## config.mk

```make
export PLATFORM = ihp-sg13g2
export DESIGN_NAME = oam_dma_gen
export DESIGN_NICKNAME = d
export VERILOG_FILES = /design/src/rtl/oam_dma_gen.sv
export SDC_FILE = /design/constraint.sdc
export NUM_CORES = 1
export LEC_CHECK = 0
export ABC_AREA = 1
export BUFFER_PORTS_ARGS = -buffer_cell sg13g2_buf_2
export CAP_MARGIN = 10
export CORE_MARGIN = 20
export CORE_UTILIZATION = 45
export DETAILED_ROUTE_END_ITERATION = 8
export PLACE_DENSITY = 0.87
export SLEW_MARGIN = 20
export SYNTH_ARGS = -nofsm -noshare
export SYNTH_HDL_FRONTEND = slang
export SYNTH_SLANG_ARGS = --single-unit
export TNS_END_PERCENT = 1
```

## constraint.sdc

```tcl
create_clock -name ACLK -period 1.2 [get_ports ACLK]
set_clock_uncertainty 0.15 [all_clocks]
set_input_delay 0.18 -clock ACLK [delete_from_list [all_inputs] [get_ports ACLK]]
set_output_delay 0.18 -clock ACLK [all_outputs]
set_load 0.05 [all_outputs]
```

## src/rtl/oam_dma_gen.sv

```systemverilog
// Sprite/OAM DMA engine: copies LEN bytes from a latched source page to one fixed
// destination, alternating read/write cycles, with CPU RDY control and DMC arbitration.
module oam_dma_gen #(
  parameter int          LEN       = 256,
  parameter logic [7:0]  START_LO  = 8'h00,
  parameter logic [15:0] DST_ADDR  = 16'h2004,
  parameter bit          ALIGN_ODD = 1'b1
) (
  input  logic        ACLK,
  input  logic        RES,
  input  logic        W4014,
  input  logic [7:0]  DB_in,
  input  logic        CPU_RnW,
  input  logic [15:0] CPU_Addr,
  input  logic        DMC_REQ,
  input  logic [15:0] DMC_Addr,
  input  logic        DMCRDY,
  output logic [15:0] Addr,
  output logic        RnW_out,
  output logic [7:0]  DB_out,
  output logic        DB_oe,
  output logic        DMC_GNT,
  output logic        RDY,
  output logic        BUSY,
  output logic        DONE
);

  typedef enum logic [2:0] {IDLE, HALT, ALIGN, READ, WRITE} state_t;

  localparam logic [7:0] LAST = 8'(LEN - 1);

  state_t     state, state_nxt;
  logic [7:0] cnt;
  logic [7:0] page;
  logic [7:0] dbuf;
  logic       parity;
  logic [7:0] rd_lo;

  // Low byte wraps within the page; the page itself never increments.
  assign rd_lo = START_LO + cnt;

  always_ff @(posedge ACLK or posedge RES) begin
    if (RES) begin
      state  <= IDLE;
      cnt    <= 8'd0;
      page   <= 8'd0;
      dbuf   <= 8'd0;
      parity <= 1'b0;
      DONE   <= 1'b0;
    end else begin
      state  <= state_nxt;
      parity <= ~parity;
      DONE   <= (state == WRITE) && (cnt == LAST);
      case (state)
        IDLE: begin
          if (W4014) begin
            page <= DB_in;
            cnt  <= 8'd0;
          end
        end
        READ: begin
          if (!DMC_GNT) dbuf <= DB_in;
        end
        WRITE: begin
          cnt <= (cnt == LAST) ? 8'd0 : cnt + 8'd1;
        end
        default: ;
      endcase
    end
  end

  always_comb begin
    state_nxt = state;
    case (state)
      IDLE:  if (W4014) state_nxt = HALT;
      HALT: begin
        if (CPU_RnW) state_nxt = (ALIGN_ODD && parity) ? ALIGN : READ;
      end
      ALIGN: state_nxt = READ;
      READ:  if (!DMC_GNT) state_nxt = WRITE;
      WRITE: state_nxt = (cnt == LAST) ? IDLE : READ;
      default: state_nxt = IDLE;
    endcase
  end

  // A WRITE is never pre-empted; the DMC takes the following READ slot instead.
  assign DMC_GNT = DMC_REQ && (state != WRITE);

  always_comb begin
    Addr = CPU_Addr;
    if (DMC_GNT)             Addr = DMC_Addr;
    else if (state == READ)  Addr = {page, rd_lo};
    else if (state == WRITE) Addr = DST_ADDR;
  end

  assign RnW_out = ~((state == WRITE) && !DMC_GNT);
  assign DB_oe   = (state == WRITE);
  assign DB_out  = dbuf;
  assign RDY     = (state == IDLE) && DMCRDY;
  assign BUSY    = (state != IDLE);

endmodule
```

==> impl_metrics.env, run 1 <==
export IMPL_min_period_ns=1.54
export IMPL_cts_buffers=9
export IMPL_hp_class="input port to flip-flop"
export IMPL_routedWlPerCell_um=28.4
export IMPL_regToRegStartpoint="state[0]"
export IMPL_worstHoldStart="DMC_REQ"
export IMPL_numPlacedInstances=314
export IMPL_finish_instance_area_um2=4580
export IMPL_grt_max_degree=9
export IMPL_synth_cells=216
export IMPL_die_area_um2=14700
export IMPL_routed_wl_um=9680
export IMPL_core_area_um2=6100
export IMPL_area_delta_synth_final_pct=54.9
export IMPL_drt_iter0_drc=160
export IMPL_htreeDepth=3
export IMPL_rsz0062_at_grt="yes"
export IMPL_drc=0
export IMPL_synthMostInstantiatedCell="inv_1"
export IMPL_ys_warn_count=1
export IMPL_clk_latency_ns=0.23
export IMPL_synth_area_leaders="dfrbpq_1, o21ai_1, a21oi_1"
export IMPL_cts_path_max_buffers=2
export IMPL_timing_hold_ws_ns=0.0750
export IMPL_failed_checks="negative setup slack"
export IMPL_yosysTopAreaCell="dfrbpq_1"
export IMPL_regArea_um2=1420
export IMPL_slowest_delay_ns=0.21
export IMPL_ant_nets=0
export IMPL_critPathKind="flip-flop to output port"
export IMPL_critPathMaxFanout=5
export IMPL_setup_viol=20
export IMPL_worstSetupStartpointType="flip-flop"
export IMPL_setup_ws_ns=-0.342
export IMPL_placed_area_um2=3820
export IMPL_nNetsFinal=382
export IMPL_ys_top_cells_by_count="inv_1, nand2_1, o21ai_1"
export IMPL_grtUsageTotal_pct=8.54
export IMPL_die_y_um=121
export IMPL_io_buffers=75
export IMPL_ys_ff_latch=29
export IMPL_instances_no_fill=341
export IMPL_hold_viol=0
export IMPL_synth_distinct_cells=22
export IMPL_drv_fanout=0
export IMPL_worst_pin_slew_ns=0.209
export IMPL_syn_cell_area_um2=2960
export IMPL_antenna_cells=0
export IMPL_p_leak_nw=140
export IMPL_startpoint="state[0]"
export IMPL_fin_util_pct=75.1
export IMPL_io_pins=76
export IMPL_clk_pin_slew_ns=0.04
export IMPL_netlist_area_leader_share_pct=48.1
export IMPL_status="finished, violations left"
export IMPL_fill_cells=261
export IMPL_clock_sinks=29
export IMPL_relSlewSlack_pct=91.7
export IMPL_tap_cells=0
export IMPL_final_max_slew_viol_count=0
export IMPL_pwr_density_cell_nw_per_um2=1030
export IMPL_grt_pass1_vias=1829
export IMPL_multi_input_area_um2=1340
export IMPL_start_util_pct=48.5
export IMPL_cts_tree="built"
export IMPL_yosysSeqAreaShare_pct=48.1
export IMPL_die_x_um=121
export IMPL_routabilityCongestion=0.523
export IMPL_drive_above_1_share_pct=41.3
export IMPL_drt_pass1_iterations=4
export IMPL_syn_nets=262
export IMPL_vias_per_cell=5.97
export IMPL_required_ns=0.87
export IMPL_place_hpwl_um=6040
export IMPL_antenna_found_initial=0
export IMPL_grt_overflow_total=0
export IMPL_grt_pass1_wl_um=12900
export IMPL_endpoint_kind="output port"
export IMPL_period_share_pct=128
export IMPL_root_buffer="buf_4"
export IMPL_ir_worst_vdd_uv=10600
export IMPL_worstPathArrival_ns=1.21
export IMPL_synth_area_per_cell_um2=13.7
export IMPL_slowest_stage="dfrbpq_2"
export IMPL_crit_chain="inv_2 > nor2_2 > nand2_2 > buf_2 > nor2b_2 > a21oi_2 > o21ai_1 > buf_4"
export IMPL_max_cap_viol_count=0
export IMPL_vias=2035
export IMPL_fmax_mhz=649
export IMPL_synth_flop_cell="dfrbpq_1"
export IMPL_rows=20
==> sequential cells by signal, summed over array words and instances (netlist names) <==
register and cells:
DB_out 8, cnt 8, page 8, state 3
DONE 1, parity 1
==> critical path, delay by kind of cell (launching register included) <==
| kind | cells | cell delay [ns] |
|---|---|---|
| buffers and inverters | 3 | 0.34 |
| and+or+nand+nor | 3 | 0.27 |
| DFF | 1 | 0.21 |
| AOI/OAI and AO/OA | 2 | 0.18 |
==> worst paths after layout <==
| path | to | slack [ns] | cells past startpoint |
|---|---|---|---|
| min in group asynchronous | DB_out[4] | 0.17 | 2 |
| max in group asynchronous | page[7] | 0.50 | 3 |
| worst min register to register | parity | 0.10 | 1 |
| worst min-delay path | state[2] | 0.07 | 3 |
| worst max-delay path | Addr[5] | -0.34 | 8 |
| worst max register to register | DB_out[4] | -0.04 | 8 |
==> report_power, final <==
group          internal (mW)  switching, mW
Combinational          0.885           1.31
Clock                  0.319          0.274
Sequential              1.77          0.156
Total                   2.98           1.74
==> final cells by class <==
| class | instances | area share (%) |
|---|---|---|
| Clock buffer | 13 | 3.49 |
| Clock inverter | 3 | 0.357 |
| Inverter | 35 | 4.56 |
| Multi-Input combinational cell | 144 | 29.3 |
| Sequential cell | 29 | 31.1 |
| Timing Repair Buffer | 117 | 31.2 |
==> cells by family (layout without fill, tap and decap cells) <==
| group | count (synthesis) | count (layout) | share of synthesized area, % |
|---|---|---|---|
| DFF | 29 | 29 | 48.1 |
| and+or+nand+nor | 83 | 83 | 22.9 |
| AOI/OAI and AO/OA | 61 | 61 | 18.9 |
| buffers and inverters | 43 | 168 | 10.1 |
==> metrics by stage <==
step	total power, mW	setup WS (ns)	TNS (ns)
6_report	4.72	-0.342	-4.64
4_1_cts	4.51	-0.253	-4.16
3_3_place_gp	3.57	-0.0170	-0.0401
3_5_place_dp	3.62	-0.0531	-0.328
5_1_grt	4.92	-0.404	-6.40
2_1_floorplan	3.07	-0.245	-3.20
==> placed cells by master, fill, tap and decap left out, drive strengths merged <==
cell	n
inv	38
o21ai	30
nand2b	1
a21oi	28
nor2	25
nand4	2
nand2	35
a22oi	3
dlygate4sd3	8
nand3	3
or2	1
nor2b	10
and2	1
dfrbpq	29
buf	122
nor3	5
==> timing repair <==
action / in CTS / in global routing
endpoints found under the hold margin: 16 / 0
resized for setup: 49 / 30
pin swaps: 6 / 10
setup buffers: 3 / 1
hold buffers: 8 / 0
setup endpoints to repair: 23 / 43
==> layer usage <==
layer | share of wire (%) | GRT usage (%) | wire length (um)
Metal5 | 0 | 0 | 0
Metal4 | 9.3 | 0.860 | 904
Metal3 | 33 | 10.4 | 3180
Metal2 | 58 | 24.9 | 5600
(Power assumes the default switching activity.)
==> inputs of run 2 (changes only) <==
--- a/config.mk
+++ b/config.mk
@@ -9,9 +9,9 @@
 export BUFFER_PORTS_ARGS = -buffer_cell sg13g2_buf_2
 export CAP_MARGIN = 10
 export CORE_MARGIN = 20
-export CORE_UTILIZATION = 45
+export CORE_UTILIZATION = 49
 export DETAILED_ROUTE_END_ITERATION = 8
-export PLACE_DENSITY = 0.87
+export PLACE_DENSITY = 0.93
 export SLEW_MARGIN = 20
 export SYNTH_ARGS = -nofsm -noshare
 export SYNTH_HDL_FRONTEND = slang
==> run 2 against run 1 <==
  * The flow still finishes with violations (negative setup slack)
  * Global-route usage rose by 0.092 points
  * Fmax rose by 3.3%
  * Sequential power barely moved
  * Count of clock-buffer cells in the layout fell by 1
  * Highest routed layer unchanged
  * Register-to-register slack improved by 0.03 ns
  * Non-clock buffer count fell by 3
  * Critical path depth did not move
  * Die area fell by 5.5%
==> impl_metrics.env, run 2 (synthesized netlist as in run 1, its figures left out) <==
export IMPL_root_buffer="buf_4"
export IMPL_crit_family="buffers and inverters"
export IMPL_min_period_ns=1.49
export IMPL_timing_hold_ws_ns=0.0171
export IMPL_drc=0
export IMPL_drt_pass1_iterations=4
export IMPL_routedWlPerCell_um=25.9
export IMPL_cts_buffers=9
export IMPL_cp_num_buf_inv=5
export IMPL_hold_viol=0
export IMPL_cts_path_max_buffers=2
export IMPL_wl_metal2_um=4690
export IMPL_finish_instance_area_um2=4400
export IMPL_clk_pin_slew_ns=0.04
export IMPL_route_metal4_wl_um=612
export IMPL_worstPathArrival_ns=1.16
export IMPL_final_common_cell="buf_2"
export IMPL_worst_pin_slew_ns=0.238
export IMPL_worstSetupStartpointType="flip-flop"
export IMPL_routed_wl_um=8720
export IMPL_route_metal3_wl_um=3430
export IMPL_die_x_um=118
export IMPL_drt_iter0_drc=196
export IMPL_worst_path_stages=8
export IMPL_rsz0062_at_grt="yes"
export IMPL_critPathKind="flip-flop to output port"
export IMPL_grtUsageTotal_pct=8.63
export IMPL_slowest_delay_ns=0.20
export IMPL_max_cap_viol_count=0
export IMPL_setup_viol=21
export IMPL_grt_overflow_total=0
export IMPL_ir_worst_vdd_uv=12100
export IMPL_routabilityCongestion=0.591
export IMPL_relSlewSlack_pct=90.5
export IMPL_tap_cells=0
export IMPL_fin_util_pct=79.3
export IMPL_critPathMaxFanout=5
export IMPL_grt_pass1_wl_um=12900
export IMPL_p_leak_nw=115
export IMPL_core_area_um2=5550
export IMPL_tns_ns=-4.50
export IMPL_grt_max_degree=9
export IMPL_drv_fanout=0
export IMPL_die_y_um=118
export IMPL_start_util_pct=53.3
export IMPL_multi_input_area_um2=1280
export IMPL_clock_sinks=29
export IMPL_cts_tree="built"
export IMPL_holdPathStages=3
export IMPL_final_cell_mix="buf_2, inv_1, o21ai_1, buf_4, a21oi_1"
export IMPL_io_pins=76
export IMPL_vias=1942
export IMPL_hp_class="input port to flip-flop"
export IMPL_nNetsFinal=379
export IMPL_placed_area_um2=3770
export IMPL_required_ns=0.87
export IMPL_pwr_density_cell_nw_per_um2=1010
export IMPL_antenna_cells=0
export IMPL_fill_cells=215
export IMPL_htreeDepth=3
export IMPL_slowest_stage="dfrbpq_2"
export IMPL_period_share_pct=124
export IMPL_dp_slack_ns=-0.0406
export IMPL_rows=19
export IMPL_grt_pass1_vias=1866
export IMPL_setup_ws_ns=-0.292
export IMPL_die_area_um2=13800
export IMPL_endpoint_kind="output port"
export IMPL_ant_nets=0
export IMPL_final_max_slew_viol_count=0
export IMPL_failed_checks="negative setup slack"
export IMPL_status="finished, violations left"
export IMPL_drive_above_1_share_pct=37.7
export IMPL_vias_per_cell=5.76
export IMPL_antenna_found_initial=0
export IMPL_place_hpwl_um=6010
export IMPL_reg2reg_depth=7
export IMPL_regArea_um2=1430
export IMPL_area_delta_synth_final_pct=48.9
export IMPL_clk_latency_ns=0.23
export IMPL_io_buffers=75
export IMPL_crit_chain="buf_8 > nand2_2 > inv_4 > nor2_2 > buf_1 > inv_2 > o21ai_1 > buf_4"
export IMPL_fmax_mhz=670
run 2: cell types whose count changed in the layout (fill, tap and decap cells not counted), sizes merged:
cell         delta
buf             -3
dlygate4sd3     -1
run 2: worst min-delay path, stage by stage:
cell	delay (ns)
buf_2	0.06
inv_1	0.05
o21ai_1	0.06
run 2: metal layers:
metal | track usage, % | vias up | share of wire (%)
Metal1 | - | 955 | -
Metal2 | 24.0 | 889 | 54
Metal3 | 12.1 | 98 | 39
Metal4 | 0 | 0 | 7.0
Metal5 | 0 | - | 0
run 2: per-stage QoR:
stage,power (mW),cells
2_1_floorplan,3.07,216
3_3_place_gp,3.51,309
3_5_place_dp,3.57,309
4_1_cts,4.30,336
5_1_grt,4.63,337
6_report,4.42,337
run 2: power breakdown:
part	switching (mW)	internal (mW)
Combinational	1.20	0.732
Sequential	0.148	1.77
Clock	0.261	0.309
Total	1.61	2.82
run 2: final cells by class:
| class | count | share of cell area [%] |
|---|---|---|
| Sequential cell | 29 | 32.4 |
| Timing Repair Buffer | 114 | 30.2 |
| Multi-Input combinational cell | 144 | 29.0 |
| Inverter | 35 | 4.54 |
| Clock buffer | 12 | 3.46 |
| Clock inverter | 3 | 0.371 |
run 2: timing repair:
| action | in CTS | in global routing |
|---|---|---|
| pin swaps | 2 | 5 |
| endpoints found under the setup margin | 20 | 39 |
| hold endpoints to repair | 9 | 0 |
| hold buffers | 7 | 0 |
| resized for setup | 41 | 16 |
| setup buffers | 5 | 1 |
run 2: worst paths after layout:
check,start,end,slack [ns]
worst max-delay path,state[2],Addr[4],-0.29
worst min-delay path,DB_in[4],page[4],0.02
worst max register to register,state[2],page[0],-0.01
worst min register to register,parity,parity,0.10
max in group asynchronous,RES,cnt[7],0.44
min in group asynchronous,RES,DB_out[7],0.15
==> inputs of run 3 (changes only) <==
--- a/config.mk
+++ b/config.mk
@@ -5,13 +5,12 @@
 export SDC_FILE = /design/constraint.sdc
 export NUM_CORES = 1
 export LEC_CHECK = 0
-export ABC_AREA = 1
 export BUFFER_PORTS_ARGS = -buffer_cell sg13g2_buf_2
 export CAP_MARGIN = 10
 export CORE_MARGIN = 20
-export CORE_UTILIZATION = 49
+export CORE_UTILIZATION = 50
 export DETAILED_ROUTE_END_ITERATION = 8
-export PLACE_DENSITY = 0.93
+export PLACE_DENSITY = 0.94
 export SLEW_MARGIN = 20
 export SYNTH_ARGS = -nofsm -noshare
 export SYNTH_HDL_FRONTEND = slang
==> run 3 against run 2 <==
  * The flow still finishes with violations (negative setup slack)
  * Sequential share of layout area decreased by 0.75 points
  * Combinational power increased by 7%
  * Synthesized cell count decreased by 18%
  * Worst setup slack got worse by 0.025 ns
  * Via count decreased by 3.5%
  * Core utilization increased by 1.7 points
  * Final cell count decreased by 14%
  * Critical path type unchanged
==> impl_metrics.env, run 3 <==
export IMPL_status="finished, violations left"
export IMPL_failed_checks="negative setup slack"
export IMPL_die_area_um2=13900
export IMPL_nNetsFinal=335
export IMPL_core_area_um2=5550
export IMPL_yosysTopAreaCell="dfrbpq_1"
export IMPL_drv_fanout=0
export IMPL_drt_pass1_iterations=4
export IMPL_multi_input_area_um2=1550
export IMPL_tns_ns=-5.02
export IMPL_synth_distinct_cells=27
export IMPL_critPathMaxFanout=7
export IMPL_synth_area_leaders="dfrbpq_1, mux2_1, nor2_1"
export IMPL_area_delta_synth_final_pct=48.1
export IMPL_worstPathArrival_ns=1.19
export IMPL_route_metal4_wl_um=846
export IMPL_ys_ff_latch=29
export IMPL_p_sw_mw=1.55
export IMPL_synth_cells=178
export IMPL_max_cap_viol_count=0
export IMPL_io_pins=76
export IMPL_routed_wl_um=9920
export IMPL_p_seq_share_pct=42.8
export IMPL_required_ns=0.87
export IMPL_cts_buffers=9
export IMPL_die_x_um=118
export IMPL_syn_nets=224
export IMPL_hp_class="input port to flip-flop"
export IMPL_regArea_um2=1420
export IMPL_crit_chain="nand3b_1 > buf_4 > mux2_1 > o21ai_1 > nor2_1 > buf_4"
export IMPL_route_metal3_wl_um=3780
export IMPL_ys_warn_count=1
export IMPL_antenna_cells=0
export IMPL_clk_pin_slew_ns=0.04
export IMPL_ant_nets=0
export IMPL_syn_cell_area_um2=3030
export IMPL_slowest_delay_ns=0.18
export IMPL_grt_max_degree=9
export IMPL_htreeDepth=3
export IMPL_die_y_um=118
export IMPL_power_mw=4.56
export IMPL_synthMostInstantiatedCell="mux2_1"
export IMPL_final_cell_mix="buf_2, mux2_1, dfrbpq_1, buf_4, o21ai_1"
export IMPL_rsz0062_at_grt="yes"
export IMPL_fill_cells=176
export IMPL_worstSetupStartpointType="flip-flop"
export IMPL_timing_hold_ws_ns=0.0138
export IMPL_cp_num_buf_inv=2
export IMPL_setup_ws_ns=-0.317
export IMPL_antenna_found_initial=0
export IMPL_relSlewSlack_pct=90.2
export IMPL_clk_latency_ns=0.22
export IMPL_p_comb_share_pct=45.5
export IMPL_routedWlPerCell_um=34.2
export IMPL_grtUsageTotal_pct=8.61
export IMPL_vias_per_cell=6.46
export IMPL_drive_above_1_share_pct=42.1
export IMPL_vias=1874
export IMPL_clkPwrFrac_pct=11.8
export IMPL_start_util_pct=54.7
export IMPL_slowest_stage="dfrbpq_1"
export IMPL_netlist_area_leader_share_pct=46.8
export IMPL_critPathKind="flip-flop to output port"
export IMPL_instances_no_fill=290
export IMPL_intPower_mw=3.01
export IMPL_root_buffer="buf_4"
export IMPL_routabilityCongestion=0.543
export IMPL_fmax_mhz=659
export IMPL_io_buffers=75
export IMPL_min_period_ns=1.52
export IMPL_pwr_density_cell_nw_per_um2=1010
export IMPL_cts_tree="built"
export IMPL_place_hpwl_um=6380
export IMPL_fin_util_pct=80.9
export IMPL_r2r_slack_ns=0
export IMPL_rows=19
export IMPL_yosysSeqAreaShare_pct=46.8
export IMPL_grt_pass1_vias=1703
export IMPL_swShare_pct=34.0
export IMPL_synth_area_per_cell_um2=17.0
export IMPL_final_common_cell="buf_2"
export IMPL_ir_worst_vdd_uv=15300
export IMPL_hold_viol=0
export IMPL_cts_path_max_buffers=2
export IMPL_clock_sinks=29
export IMPL_worst_pin_slew_ns=0.244
export IMPL_grt_overflow_total=0
export IMPL_final_max_slew_viol_count=0
export IMPL_p_leak_nw=117
export IMPL_grt_pass1_wl_um=12800
export IMPL_setup_viol=22
export IMPL_synth_flop_cell="dfrbpq_1"
export IMPL_ys_top_cells_by_count="mux2_1, dfrbpq_1, nor2_1"
export IMPL_wl_metal2_um=5280
export IMPL_period_share_pct=126
export IMPL_numPlacedInstances=269
export IMPL_drt_iter0_drc=140
export IMPL_tap_cells=0
export IMPL_cpMostUsedCell="buf_4"
export IMPL_crit_family="buffers and inverters"
export IMPL_endpoint_kind="output port"
export IMPL_drc=0
## run 3: cell count changes in the layout (fill, tap and decap cells not counted), moves of 7 or more
cell,delta
inv_1,-24
buf_8,+9
mux2_1,+31
o21ai_1,-11
nand2b_1,+8
buf_4,-9
nand2_1,-24
nor2_2,+9
nor2b_1,-7
a21oi_1,-24
## run 3: what timing repair did
action	in CTS	in global routing
pin swaps	8	8
gates resized for setup	36	17
endpoints found under the setup margin	22	38
setup buffers	0	4
hold buffers	0	5
endpoints found under the hold margin	0	5
## run 3: power by group through the flow
stage	clock (mW)	combinational, mW	sequential [mW]
floorplan	0	0.998	2.13
global placement	0	1.67	1.92
finish	0.537	2.07	1.95
detailed placement	0	1.73	1.94
global route	0.583	2.17	1.97
CTS	0.515	1.91	1.93
## run 3: cell type report
cell class	instances	share of cell area (%)
Clock buffer	9	2.91
Clock inverter	3	0.363
Inverter	9	1.21
Multi-Input combinational cell	130	34.5
Sequential cell	29	31.7
Timing Repair Buffer	110	29.4
## run 3: kinds of logic after synthesis
logic type,count (synthesis),synth area share [%]
simple gates,67,19.4
mux,31,18.5
flops,29,46.8
compound gates,28,8.85
buf+inv,19,4.49
xor+xnor,4,1.91
## run 3: worst reg2reg max path: cells and delay by family (launching register included)
family                 cells  stage delay [ns]
flip-flops                 1             0.18
buffers and inverters      2             0.20
multiplexers               1             0.18
AND/OR/NAND/NOR            3             0.39
## run 3: stage by stage
stage	cell area [um2]	worst slack, ns
2_1_floorplan	3080	-0.110
3_3_place_gp	3930	-0.00398
3_5_place_dp	3930	-0.0752
4_1_cts	4300	-0.275
5_1_grt	4490	-0.425
6_report	4490	-0.317
## run 3: path summary, 6_finish.rpt
check                           cells past startpoint         to  startpoint
worst max-delay path                                6    Addr[4]    state[2]
worst max register to register                      6     cnt[6]    state[0]
min in group asynchronous                           2     cnt[5]         RES
worst min register to register                      1     parity      parity
max in group asynchronous                           3   state[1]         RES
worst min-delay path                                2  DB_out[3]    DB_in[3]
## run 3: routing by layer
| metal | track usage (%) | vias up | share of wire, % |
|---|---|---|---|
| Metal1 | - | 852 | - |
| Metal2 | 24.7 | 896 | 53 |
| Metal3 | 11.2 | 124 | 38 |
| Metal4 | 0.341 | 2 | 8.5 |
| Metal5 | 0 | - | 0.13 |
